<file path="src/rtl/i2c_ahb_txn_arbiter_pkg.sv">
// Shared constants for the I2C-to-AHB bridge engine and its transaction arbiter.
package i2c_ahb_pkg;

   // 7-bit I2C address of the bridge slave
   localparam logic [6:0] SLAVE_DEVICE_ADDR = 7'h66;

   // Bridge register offsets used by the engine
   localparam logic [7:0] REG_WADDR = 8'h00;
   localparam logic [7:0] REG_RADDR = 8'h08;
   localparam logic [7:0] REG_RDATA = 8'h0C;

   // Arbiter state encoding
   localparam logic [1:0] ST_IDLE  = 2'd0;
   localparam logic [1:0] ST_START = 2'd1;
   localparam logic [1:0] ST_WAIT  = 2'd2;
   localparam logic [1:0] ST_RESP  = 2'd3;

   typedef enum logic [1:0] {
      S_IDLE  = ST_IDLE,
      S_START = ST_START,
      S_WAIT  = ST_WAIT,
      S_RESP  = ST_RESP
   } arb_state_e;

endpackage

</file>
<file path="src/rtl/i2c_ahb_txn_arbiter_rr_pick.sv">
// Combinational round-robin picker: first set request at or after ptr, wrapping.
module i2c_rr_pick
   import i2c_ahb_pkg::*;
#(
   parameter int NREQ  = 2,
   parameter int IDX_W = 1
) (
   input  logic [NREQ-1:0]  req_i,
   input  logic [IDX_W-1:0] ptr_i,
   output logic [NREQ-1:0]  onehot_o,
   output logic [IDX_W-1:0] idx_o,
   output logic             any_o
);

   int               kk;
   logic [IDX_W-1:0] k_idx;

   // Scan from the farthest candidate back to ptr so the nearest valid wins.
   always_comb begin
      kk       = 0;
      k_idx    = '0;
      idx_o    = '0;
      onehot_o = '0;
      any_o    = |req_i;
      for (int i = NREQ - 1; i >= 0; i--) begin
         kk    = (int'(ptr_i) + i) % NREQ;
         k_idx = kk[IDX_W-1:0];
         if (req_i[k_idx]) idx_o = k_idx;
      end
      onehot_o[idx_o] = any_o;
   end

endmodule

</file>
<file path="src/rtl/i2c_ahb_txn_arbiter.sv">
// Shares one I2C-to-AHB bridge engine among NREQ requesters, one transaction at a time.
module i2c_ahb_txn_arbiter
   import i2c_ahb_pkg::*;
#(
   parameter int          NREQ    = 2,
   parameter int          TMO_W   = 20,
   parameter int unsigned TMO_CYC = 32'hFFFFF
) (
   input  logic              clk_i,
   input  logic              rst_ni,
   input  logic [NREQ-1:0]   req_valid_i,
   output logic [NREQ-1:0]   req_ready_o,
   input  logic [NREQ-1:0]   req_we_i,
   input  logic [32*NREQ-1:0] req_addr_i,
   input  logic [32*NREQ-1:0] req_wdata_i,
   output logic [NREQ-1:0]   rsp_valid_o,
   output logic [31:0]       rsp_rdata_o,
   output logic              rsp_err_o,
   output logic              eng_start_o,
   output logic              eng_we_o,
   output logic [31:0]       eng_addr_o,
   output logic [31:0]       eng_wdata_o,
   input  logic              eng_done_i,
   input  logic              eng_nack_i,
   input  logic [31:0]       eng_rdata_i,
   output logic              busy_o
);

   localparam int               IDX_W    = $clog2(NREQ);
   localparam logic [TMO_W-1:0] TMO_LAST = TMO_W'(TMO_CYC - 1);

   arb_state_e       state_q, state_d;
   logic [IDX_W-1:0] rr_ptr_q, rr_ptr_d, id_q, id_d;
   logic             we_q, we_d, err_q, err_d;
   logic [31:0]      addr_q, addr_d, wdata_q, wdata_d, rdata_q, rdata_d;
   logic [TMO_W-1:0] timer_q, timer_d;

   logic [NREQ-1:0]  pick_oh;
   logic [IDX_W-1:0] pick_idx;
   logic             pick_any;

   i2c_rr_pick #(.NREQ(NREQ), .IDX_W(IDX_W)) u_pick (
      .req_i    (req_valid_i),
      .ptr_i    (rr_ptr_q),
      .onehot_o (pick_oh),
      .idx_o    (pick_idx),
      .any_o    (pick_any)
   );

   // State and latched operand registers.
   always_ff @(posedge clk_i or negedge rst_ni) begin
      if (!rst_ni) begin
         state_q  <= S_IDLE;
         rr_ptr_q <= '0;
         id_q     <= '0;
         we_q     <= 1'b0;
         addr_q   <= '0;
         wdata_q  <= '0;
         rdata_q  <= '0;
         err_q    <= 1'b0;
         timer_q  <= '0;
      end else begin
         state_q  <= state_d;
         rr_ptr_q <= rr_ptr_d;
         id_q     <= id_d;
         we_q     <= we_d;
         addr_q   <= addr_d;
         wdata_q  <= wdata_d;
         rdata_q  <= rdata_d;
         err_q    <= err_d;
         timer_q  <= timer_d;
      end
   end

   // Next-state logic; a done pulse arriving outside WAIT falls through untouched.
   always_comb begin
      state_d  = state_q;
      rr_ptr_d = rr_ptr_q;
      id_d     = id_q;
      we_d     = we_q;
      addr_d   = addr_q;
      wdata_d  = wdata_q;
      rdata_d  = rdata_q;
      err_d    = err_q;
      timer_d  = timer_q;
      case (state_q)
         S_IDLE: if (pick_any) begin
            id_d    = pick_idx;
            we_d    = req_we_i[pick_idx];
            addr_d  = req_addr_i[32*int'(pick_idx) +: 32];
            wdata_d = req_wdata_i[32*int'(pick_idx) +: 32];
            state_d = S_START;
         end
         S_START: begin
            timer_d = '0;
            state_d = S_WAIT;
         end
         S_WAIT: begin
            if (timer_q != {TMO_W{1'b1}}) timer_d = timer_q + TMO_W'(1);
            if (eng_done_i) begin
               rdata_d = we_q ? 32'h0 : eng_rdata_i;
               err_d   = eng_nack_i;
               state_d = S_RESP;
            end else if (timer_q == TMO_LAST) begin
               rdata_d = 32'h0;
               err_d   = 1'b1;
               state_d = S_RESP;
            end
         end
         S_RESP: begin
            rr_ptr_d = (id_q == IDX_W'(NREQ - 1)) ? '0 : id_q + IDX_W'(1);
            state_d  = S_IDLE;
         end
         default: state_d = S_IDLE;
      endcase
   end

   // Handshake and completion strobes decoded from state.
   always_comb begin
      req_ready_o = (state_q == S_IDLE) ? pick_oh : '0;
      rsp_valid_o = '0;
      if (state_q == S_RESP) rsp_valid_o[id_q] = 1'b1;
   end

   assign eng_start_o = (state_q == S_START);
   assign busy_o      = (state_q != S_IDLE);
   assign eng_we_o    = we_q;
   assign eng_addr_o  = addr_q;
   assign eng_wdata_o = wdata_q;
   assign rsp_rdata_o = rdata_q;
   assign rsp_err_o   = err_q;

endmodule

</file>
<file path="config.mk">
export PLATFORM = asap7
export DESIGN_NAME = i2c_ahb_txn_arbiter
export DESIGN_NICKNAME = d
export VERILOG_FILES = /design/src/rtl/i2c_ahb_txn_arbiter_pkg.sv /design/src/rtl/i2c_ahb_txn_arbiter_rr_pick.sv /design/src/rtl/i2c_ahb_txn_arbiter.sv
export SDC_FILE = /design/constraint.sdc
export NUM_CORES = 1
export LEC_CHECK = 0
export BUFFER_PORTS_ARGS = -buffer_cell BUFx2_ASAP7_75t_R
export CAP_MARGIN = 10
export CORE_ASPECT_RATIO = 1.2
export CORE_MARGIN = 1.5
export CORE_UTILIZATION = 28
export CORNER = TC
export CTS_BUF_LIST = BUFx8_ASAP7_75t_R
export CTS_CLUSTER_SIZE = 28
export DETAILED_ROUTE_END_ITERATION = 7
export PLACE_DENSITY = 0.62
export SLEW_MARGIN = 20
export SYNTH_ARGS = -nofsm -noshare
export SYNTH_HDL_FRONTEND = slang
export SYNTH_SLANG_ARGS = --single-unit
</file>
<file path="constraint.sdc">
# times in ps, capacitances in fF
create_clock -name clk_i -period 850 [get_ports clk_i]
set_input_delay 42.5 -clock clk_i [delete_from_list [all_inputs] [get_ports clk_i]]
set_output_delay 42.5 -clock clk_i [all_outputs]
set_load 2 [all_outputs]
</file>
==> results of run 1 <==
## how the worst max path moves through the flow
stage,from,endpoint,depth (start not counted)
final,state_q[0],eng_start_o,4
after global placement,state_q[0],req_ready_o[0],4
after detailed placement,state_q[0],req_ready_o[0],4
after global routing,state_q[0],req_ready_o[0],4
after floorplan,timer_q[6],timer_q[19],5
after CTS,state_q[0],req_ready_o[0],4
## worst register-to-register path: stages, from the launching register on
cell and delay (ps):
DFFASRHQNx1 130, INVx1 88, NAND2x1 75, INVx1 50
OR3x1 40, OAI22x1 15
## where the power goes
| part | switching, mW | internal, mW |
|---|---|---|
| clock network | 0.0664 | 0.0792 |
| registers | 0.0394 | 0.263 |
| logic | 0.198 | 0.177 |
| total | 0.304 | 0.519 |
## per-layer routing
metal	wire length, µm	up-vias
M7	0	-
M6	0	0
M5	225	0
M4	293	196
M3	1080	532
M2	864	3847
M1	-	2606
## registers in the layout (all words and copies together), names as in the netlist
name / flops
rr_ptr_q: 1
rsp_err_o: 1
eng_wdata_o: 32
state_q: 2
timer_q: 20
eng_we_o: 1
eng_addr_o: 32
rsp_rdata_o: 32
id_q: 1
## cells by family (layout without fill, tap and decap cells)
family | Yosys count | in the layout | share of synthesized area [%]
simple gates | 91 | 91 | 10.2
compound gates | 151 | 151 | 24.8
other cells | 1 | 122 | 0.0517
xor+xnor | 1 | 1 | 0.190
flops | 122 | 122 | 54.7
buf+inv | 173 | 481 | 10.1
## cells in the mapped netlist (all sizes together), types with 3 or more instances
cell / n / area share [%]
AO21: 7 / 0.72
AND4: 3 / 0.36
BUF: 34 / 2.9
OR3: 9 / 0.93
NOR3: 3 / 0.57
INV: 139 / 7.2
AOI211: 4 / 0.83
AO32: 7 / 0.97
AND2: 10 / 1.0
OA21: 6 / 0.72
AND3: 11 / 1.1
OR5: 3 / 0.41
NOR2: 5 / 0.52
AO22: 32 / 5.0
OR4: 14 / 1.7
DFFASRHQN: 122 / 55
OR2: 3 / 0.31
OAI21: 5 / 0.69
AO222: 48 / 9.9
AOI21: 20 / 2.8
OA211: 18 / 2.5
NAND2: 27 / 2.8
## cell type report
cell class | instances | share of cell area, %
Clock buffer | 19 | 2.81
Multi-Input combinational cell | 243 | 25.1
Sequential cell | 122 | 39.0
Tie cell | 122 | 4.50
Inverter | 139 | 5.13
Clock inverter | 13 | 0.640
Timing Repair Buffer | 310 | 19.3
Tap cell | 140 | 3.45
## stage by stage
step | hold slack, ps | util [%] | cell area (µm²) | instances | setup WS [ps]
2_1_floorplan | 21.3 | - | 89.9 | 660 | 525
3_3_place_gp | 57.6 | 37.3 | 112 | 1041 | 435
3_5_place_dp | 58.1 | 37.3 | 112 | 1041 | 436
4_1_cts | 0.131 | 39.4 | 118 | 1102 | 365
5_1_grt | 0.140 | 39.6 | 118 | 1108 | 341
6_report | 2.16 | 39.6 | 118 | 1108 | 364
==> flow_summary.ini, run 1 <==
[outcome]
status = finished clean

[critical_path]
start_kind = flop
cp_top_family = buffers and inverters
critPathKind = flop to primary output
worstPathRequired_ps = 808
crit_slowest_cell = DFFASRHQNx1
r2r_start = state_q[0]
cpMostUsedCell = INVx1
slowest_delay_ps = 130
ff2ff_path_depth = 5
cp-end-kind = primary output
cp_max_fo = 23
rr_endpoint = timer_q[19]
crit_chain = INVx1 > NAND2x1 > INVx1 > BUFx2
arrival_ps = 443
rrSetupSlack_ps = 428
critPathBufInv = 3

[clock_tree]
cts_sinks = 122
htreeDepth = 4
cts_buffers = 17
cts-root-buf = BUFx8
ctsHoldBuffers = 29
post-cts-setup-buffers = 0
clk_path_buf_depth = 2
clock_latency_ps = 63
clkSlewWorstSetupHoldPaths_ps = 15
cts_tree = built
cts_resized = 0

[die]
initial_core_util_pct = 28.3
core_area_um2 = 299
rows = 70
ios = 272
die_area_um2 = 416
die_y_um = 22.0
die_w_um = 18.9

[power]
powerDensity_nw_per_um2 = 6950
p_leak_nw = 75.4
ir_drop_mv = 1.82
finalPower_mw = 0.823

[global_routing]
grt_max_degree = 64
grt_pass1_wl_mm = 3.68
busiest_layer = M2
grt_usage_pct = 6.99
use_m3_pct = 12.6
grt_pass1_vias = 6534
m4_usage_pct = 3.42
grt_util_m2_pct = 14.7
grt_overflow_total = 0

[logic_synthesis]
synth-main-ff-cell = DFFASRHQNx1
ys_types = 28
syn_area_um2 = 84.6
synthArstFlopShare_pct = 100
seq_area_frac_synth_pct = 54.7
avgSynthCellArea_um2 = 0.157
ys.warnings.count = 1
ys_ff_latch = 122
synth_cells = 539

[timing]
fin_tns_setup_ps = 0
fin_crit_sh_pct = 57.2
drv_slew = 0
min_period_ps = 486
fmax_mhz = 2060
finalHoldViolCount = 0
setup_violations = 0
tightest_slew_ps = 220
rsz0062_at_grt = false
skew_ps = 4.52
max_slew_margin_pct = 31.2

[layout]
area_growth_pct = 40.1
final_cell_mix = BUFx2 (304), INVx1 (144), DFFASRHQNx1 (122), TIEHIx1 (122), AO222x2 (48)
fill_cells = 1501
multi_input_area_um2 = 29.7
nets = 1123
final_common_cell = BUFx2
antenna_cells = 0
layout-drive-gt1-share_pct = 43.7
regArea_um2 = 46.2

[detailed_routing]
drtAntennaViolNets = 0
drc = 0
dr.pass1.iters = 6
wirelength_mm = 2.47
drtIter0Drc = 194
dr_total_vias = 7181
avgViaCountPerCell = 6.48
avgRoutedWirePerCell_um = 2.22

[worst_hold_path]
hold_class = input port to async pin

[flow_run]
maxCapViolations = 0

[placed_design]
hpwl_mm = 1.86
io_buffer_count = 271
gp_congestion = 0.563
No activity file was read; power rests on OpenSTA's default activity.
==> inputs of run 2 (changes only) <==
--- a/config.mk
+++ b/config.mk
@@ -14,7 +14,7 @@
 export CTS_BUF_LIST = BUFx8_ASAP7_75t_R
 export CTS_CLUSTER_SIZE = 28
 export DETAILED_ROUTE_END_ITERATION = 7
-export PLACE_DENSITY = 0.62
+export PLACE_DENSITY = 0.64
 export SLEW_MARGIN = 20
 export SYNTH_ARGS = -nofsm -noshare
 export SYNTH_HDL_FRONTEND = slang
==> constraint.sdc (replaced) <==
# times in ps, capacitances in fF
create_clock -name clk_i -period 390 [get_ports clk_i]
set_input_delay 19.5 -clock clk_i [delete_from_list [all_inputs] [get_ports clk_i]]
set_output_delay 19.5 -clock clk_i [all_outputs]
set_load 2 [all_outputs]
==> flow_summary.ini, run 2 (synthesized netlist as in run 1, its figures left out) <==
[outcome]
status = finished clean

[critical_path]
critPathKind = flop to primary output
worstPathRequired_ps = 371
ff2ff_path_depth = 5
arrival_ps = 345
cp-end-kind = primary output
start_kind = flop
cp_max_fo = 36

[clock_tree]
htreeDepth = 4
cts-root-buf = BUFx8
clk_path_buf_depth = 2
ctsHoldBuffers = 218
cts_tree = built
cts_buffers = 17
clkSlewWorstSetupHoldPaths_ps = 16
cts_sinks = 122
cts_resized = 0
clock_latency_ps = 63
post-cts-setup-buffers = 0

[timing]
rsz0062_at_grt = false
fin_tns_setup_ps = 0
setup_violations = 0
fin_crit_sh_pct = 93.4
min_period_ps = 364
finalHoldViolCount = 0
fmax_mhz = 2740
drv_slew = 0
tightest_slew_ps = 206
skew_ps = 3.82
max_slew_margin_pct = 35.6

[die]
rows = 70
initial_core_util_pct = 28.3
die_w_um = 18.9
die_y_um = 22.0
die_area_um2 = 416
ios = 272
core_area_um2 = 299

[power]
ir_drop_mv = 5.60
p_leak_nw = 94.9
powerDensity_nw_per_um2 = 14400
finalPower_mw = 1.98

[layout]
antenna_cells = 0
multi_input_area_um2 = 29.7
area_growth_pct = 62.9
layout-drive-gt1-share_pct = 55.9
final_common_cell = BUFx2
final_cell_mix = BUFx2 (557), INVx1 (141), DFFASRHQNx1 (122), TIEHIx1 (122), AO222x2 (48)
fill_cells = 1431
regArea_um2 = 46.2
design_area_um2 = 138
nets = 1383

[placed_design]
io_buffer_count = 271
hpwl_mm = 1.87
placed_cell_area_um2 = 113
gp_congestion = 0.555

[detailed_routing]
drc = 0
avgViaCountPerCell = 6.10
drtAntennaViolNets = 0
dr.pass1.iters = 4
wirelength_mm = 2.73
dr_total_vias = 8343
avgRoutedWirePerCell_um = 1.99
drtIter0Drc = 138

[flow_run]
maxCapViolations = 0

[worst_hold_path]
hold_class = input port to async pin

[global_routing]
grt_max_degree = 123
grt_usage_pct = 7.51
grt_overflow_total = 0
grt_pass1_wl_mm = 4.02
grt_pass1_vias = 7541
run 2: cell count changes in the layout (fill, tap and decap cells not counted), sizes merged:
cell,before,now
BUF,329,589
run 2: critical path, cell delays in order, from the launching register on:
cell and delay (ps):
DFFASRHQNx1 73, AND2x2 34, OA21x2 42, AND2x2 50, BUFx6f 42, BUFx2 32
run 2: through the flow:
stage	setup WS [ps]	util, %	hold WS [ps]	instances
after floorplan	65.0	-	-1.66	660
after global placement	54.3	37.7	44.9	1049
after detailed placement	48.3	37.7	45.2	1049
after CTS	21.0	44.4	-7.93	1299
after global routing	4.02	46.1	0.321	1368
final	25.7	46.1	1.19	1368
run 2: area by class of cell:
class	count	share of cell area, %
clock buffers	19	2.41
repair buffers	570	30.5
flip-flops and latches	122	33.6
well taps	140	2.96
clock inverters	13	0.688
inverters	139	4.41
multi-input cells	243	21.6
tie cells	122	3.87
run 2: path summary, 6_finish.rpt:
| path | startpoint | end | slack (ps) |
|---|---|---|---|
| min in group clk_i | req_addr_i[9] | eng_addr_o[9] | 4 |
| worst max-delay path | state_q[1] | req_ready_o[0] | 26 |
| worst min register to register | eng_addr_o[26] | eng_addr_o[26] | 57 |
| worst max register to register | timer_q[6] | timer_q[19] | 48 |
| worst min-delay path | rst_ni | eng_wdata_o[5] | 1 |
| max in group asynchronous | rst_ni | rsp_rdata_o[14] | 312 |
run 2: metal layers:
layer	share of wire [%]	wire length, µm	GRT usage (%)
M2	32	867	15.1
M3	48	1300	14.8
M4	12	338	3.20
M5	8.1	220	3.88
M6	0	0	0
M7	0	0	0
run 2: where the power goes:
| part | internal (mW) | switching (mW) |
|---|---|---|
| Sequential | 0.573 | 0.0704 |
| Clock | 0.176 | 0.153 |
| Combinational | 0.510 | 0.501 |
| Total | 1.26 | 0.724 |
==> inputs of run 3 (changes only) <==
--- a/config.mk
+++ b/config.mk
@@ -14,7 +14,7 @@
 export CTS_BUF_LIST = BUFx8_ASAP7_75t_R
 export CTS_CLUSTER_SIZE = 28
 export DETAILED_ROUTE_END_ITERATION = 7
-export PLACE_DENSITY = 0.64
+export PLACE_DENSITY = 0.62
 export SLEW_MARGIN = 20
 export SYNTH_ARGS = -nofsm -noshare
 export SYNTH_HDL_FRONTEND = slang
==> constraint.sdc (replaced) <==
# times in ps, capacitances in fF
create_clock -name clk_i -period 430 [get_ports clk_i]
set_input_delay 21.5 -clock clk_i [delete_from_list [all_inputs] [get_ports clk_i]]
set_output_delay 21.5 -clock clk_i [all_outputs]
set_load 2 [all_outputs]
==> flow_summary.ini, run 3 (synthesized netlist as in run 1, its figures left out) <==
[power]
finalPower_mw = 1.79
p_leak_nw = 93.3
switching_share_pct = 37.0
clkPwrFrac_pct = 16.5
ir_drop_mv = 3.82
p_int_mw = 1.13
power_switching_mw = 0.661
p_seq_share_pct = 32.7
comb_power_share_pct = 50.8
powerDensity_nw_per_um2 = 13200

[global_routing]
grt_pass1_wl_mm = 4.00
grt_util_m2_pct = 15.7
grt_overflow_total = 0
busiest_layer = M2
m4_usage_pct = 2.99
grt_usage_pct = 7.49
grt_pass1_vias = 7469
grt_max_degree = 123
use_m3_pct = 14.6

[layout]
final_cell_mix = BUFx2 (521), INVx1 (139), DFFASRHQNx1 (122), TIEHIx1 (122), AO222x2 (48)
layout-drive-gt1-share_pct = 54.7
final_util_pct = 45.4
design_area_um2 = 136
antenna_cells = 0
fin_cells = 1333
fill_cells = 1451
area_growth_pct = 60.4
final_common_cell = BUFx2
nets = 1348

[detailed_routing]
dr.pass1.iters = 4
avgViaCountPerCell = 6.16
wirelength_mm = 2.66
drtAntennaViolNets = 0
drc = 0
dr_total_vias = 8211
drtIter0Drc = 177
avgRoutedWirePerCell_um = 1.99

[placed_design]
placed_cell_area_um2 = 112
gp_congestion = 0.577
placed_cells = 1048
hpwl_mm = 1.83
io_buffer_count = 271

[clock_tree]
post-cts-setup-buffers = 0
clkSlewWorstSetupHoldPaths_ps = 16
clock_latency_ps = 63
cts_buffers = 17
htreeDepth = 4
cts_sinks = 122
cts_tree = built
clk_path_buf_depth = 2
cts-root-buf = BUFx8

[critical_path]
slowest_delay_ps = 77
cpMostUsedCell = INVx1
worstPathRequired_ps = 409
crit_chain = INVx1 > NAND2x1 > INVx1 > BUFx2
critPathBufInv = 3
critPathKind = flop to primary output
crit_slowest_cell = DFFASRHQNx1
arrival_ps = 342
cp-end-kind = primary output
cp_max_fo = 11
cp_top_family = buffers and inverters
start_kind = flop

[die]
initial_core_util_pct = 28.3
die_y_um = 22.0
die_area_um2 = 416
ios = 272
core_area_um2 = 299
rows = 70
die_w_um = 18.9

[timing]
finalHoldViolCount = 0
fin_tns_setup_ps = 0
skew_ps = 3.99
drv_slew = 0
tightest_slew_ps = 201
max_slew_margin_pct = 37.2
setup_violations = 0
fmax_mhz = 2750
rsz0062_at_grt = false
min_period_ps = 364
fin_crit_sh_pct = 84.5

[worst_hold_path]
hold_class = input port to flop

[outcome]
status = finished clean

[flow_run]
maxCapViolations = 0
==> run 3: cell types whose count changed in the layout (fill, tap and decap cells not counted), sizes merged <==
cell,change
INV,+2
BUF,-37
==> run 3: final timing paths <==
| check | cells past startpoint | startpoint | endpoint | slack (ps) |
|---|---|---|---|---|
| worst max-delay path | 4 | state_q[0] | eng_start_o | 66 |
| worst min-delay path | 4 | req_addr_i[19] | eng_addr_o[19] | 3 |
| worst max register to register | 5 | timer_q[8] | rsp_rdata_o[11] | 78 |
| worst min register to register | 1 | eng_addr_o[29] | eng_addr_o[29] | 57 |
| max in group asynchronous | 5 | rst_ni | rsp_rdata_o[19] | 367 |
| min in group asynchronous | 5 | rst_ni | eng_addr_o[26] | 20 |
==> run 3: cell type report <==
| cell class | count | area, µm² | share of cell area (%) |
|---|---|---|---|
| clock buffer | 17 | 2.97 | 2.19 |
| tie | 122 | 5.34 | 3.93 |
| multi-input combinational | 243 | 29.7 | 21.9 |
| sequential | 122 | 46.2 | 34.1 |
| inverter | 139 | 6.08 | 4.48 |
| clock inverter | 15 | 1.24 | 0.913 |
| timing repair buffer | 535 | 40.0 | 29.5 |
| tap | 140 | 4.08 | 3.01 |
==> run 3: what timing repair did <==
action / in CTS / in global routing
endpoints found under the setup margin: 0 / 0
hold buffers: 218 / 33
hold endpoints to repair: 101 / 44
resized for setup: 0 / 0
==> run 3: through the flow <==
stage	setup WS, ps	hold slack, ps
after floorplan	105	0.337
after detailed placement	89.8	47.1
after CTS	61.1	-4.61
final	66.5	3.16
after global routing	43.2	0.0575
after global placement	94.8	46.9
==> run 3: power groups by stage <==
stage | Sequential, mW | Clock, mW | Combinational (mW)
2_1_floorplan | 0.583 | 0 | 0.522
3_3_place_gp | 0.590 | 0 | 0.767
3_5_place_dp | 0.591 | 0 | 0.769
4_1_cts | 0.584 | 0.304 | 0.898
5_1_grt | 0.592 | 0.313 | 0.955
6_report | 0.584 | 0.296 | 0.908
==> run 3: worst min-delay path, stage by stage <==
cell	delay (ps)
BUFx2	15
NAND2x1	10
OA211x2	25
AOI21x1	8
==> run 3: metal layers <==
metal	vias up	routed length, µm
M7	-	0
M3	641	1240
M6	0	0
M1	3056	-
M2	4335	914
M5	0	210
M4	179	290
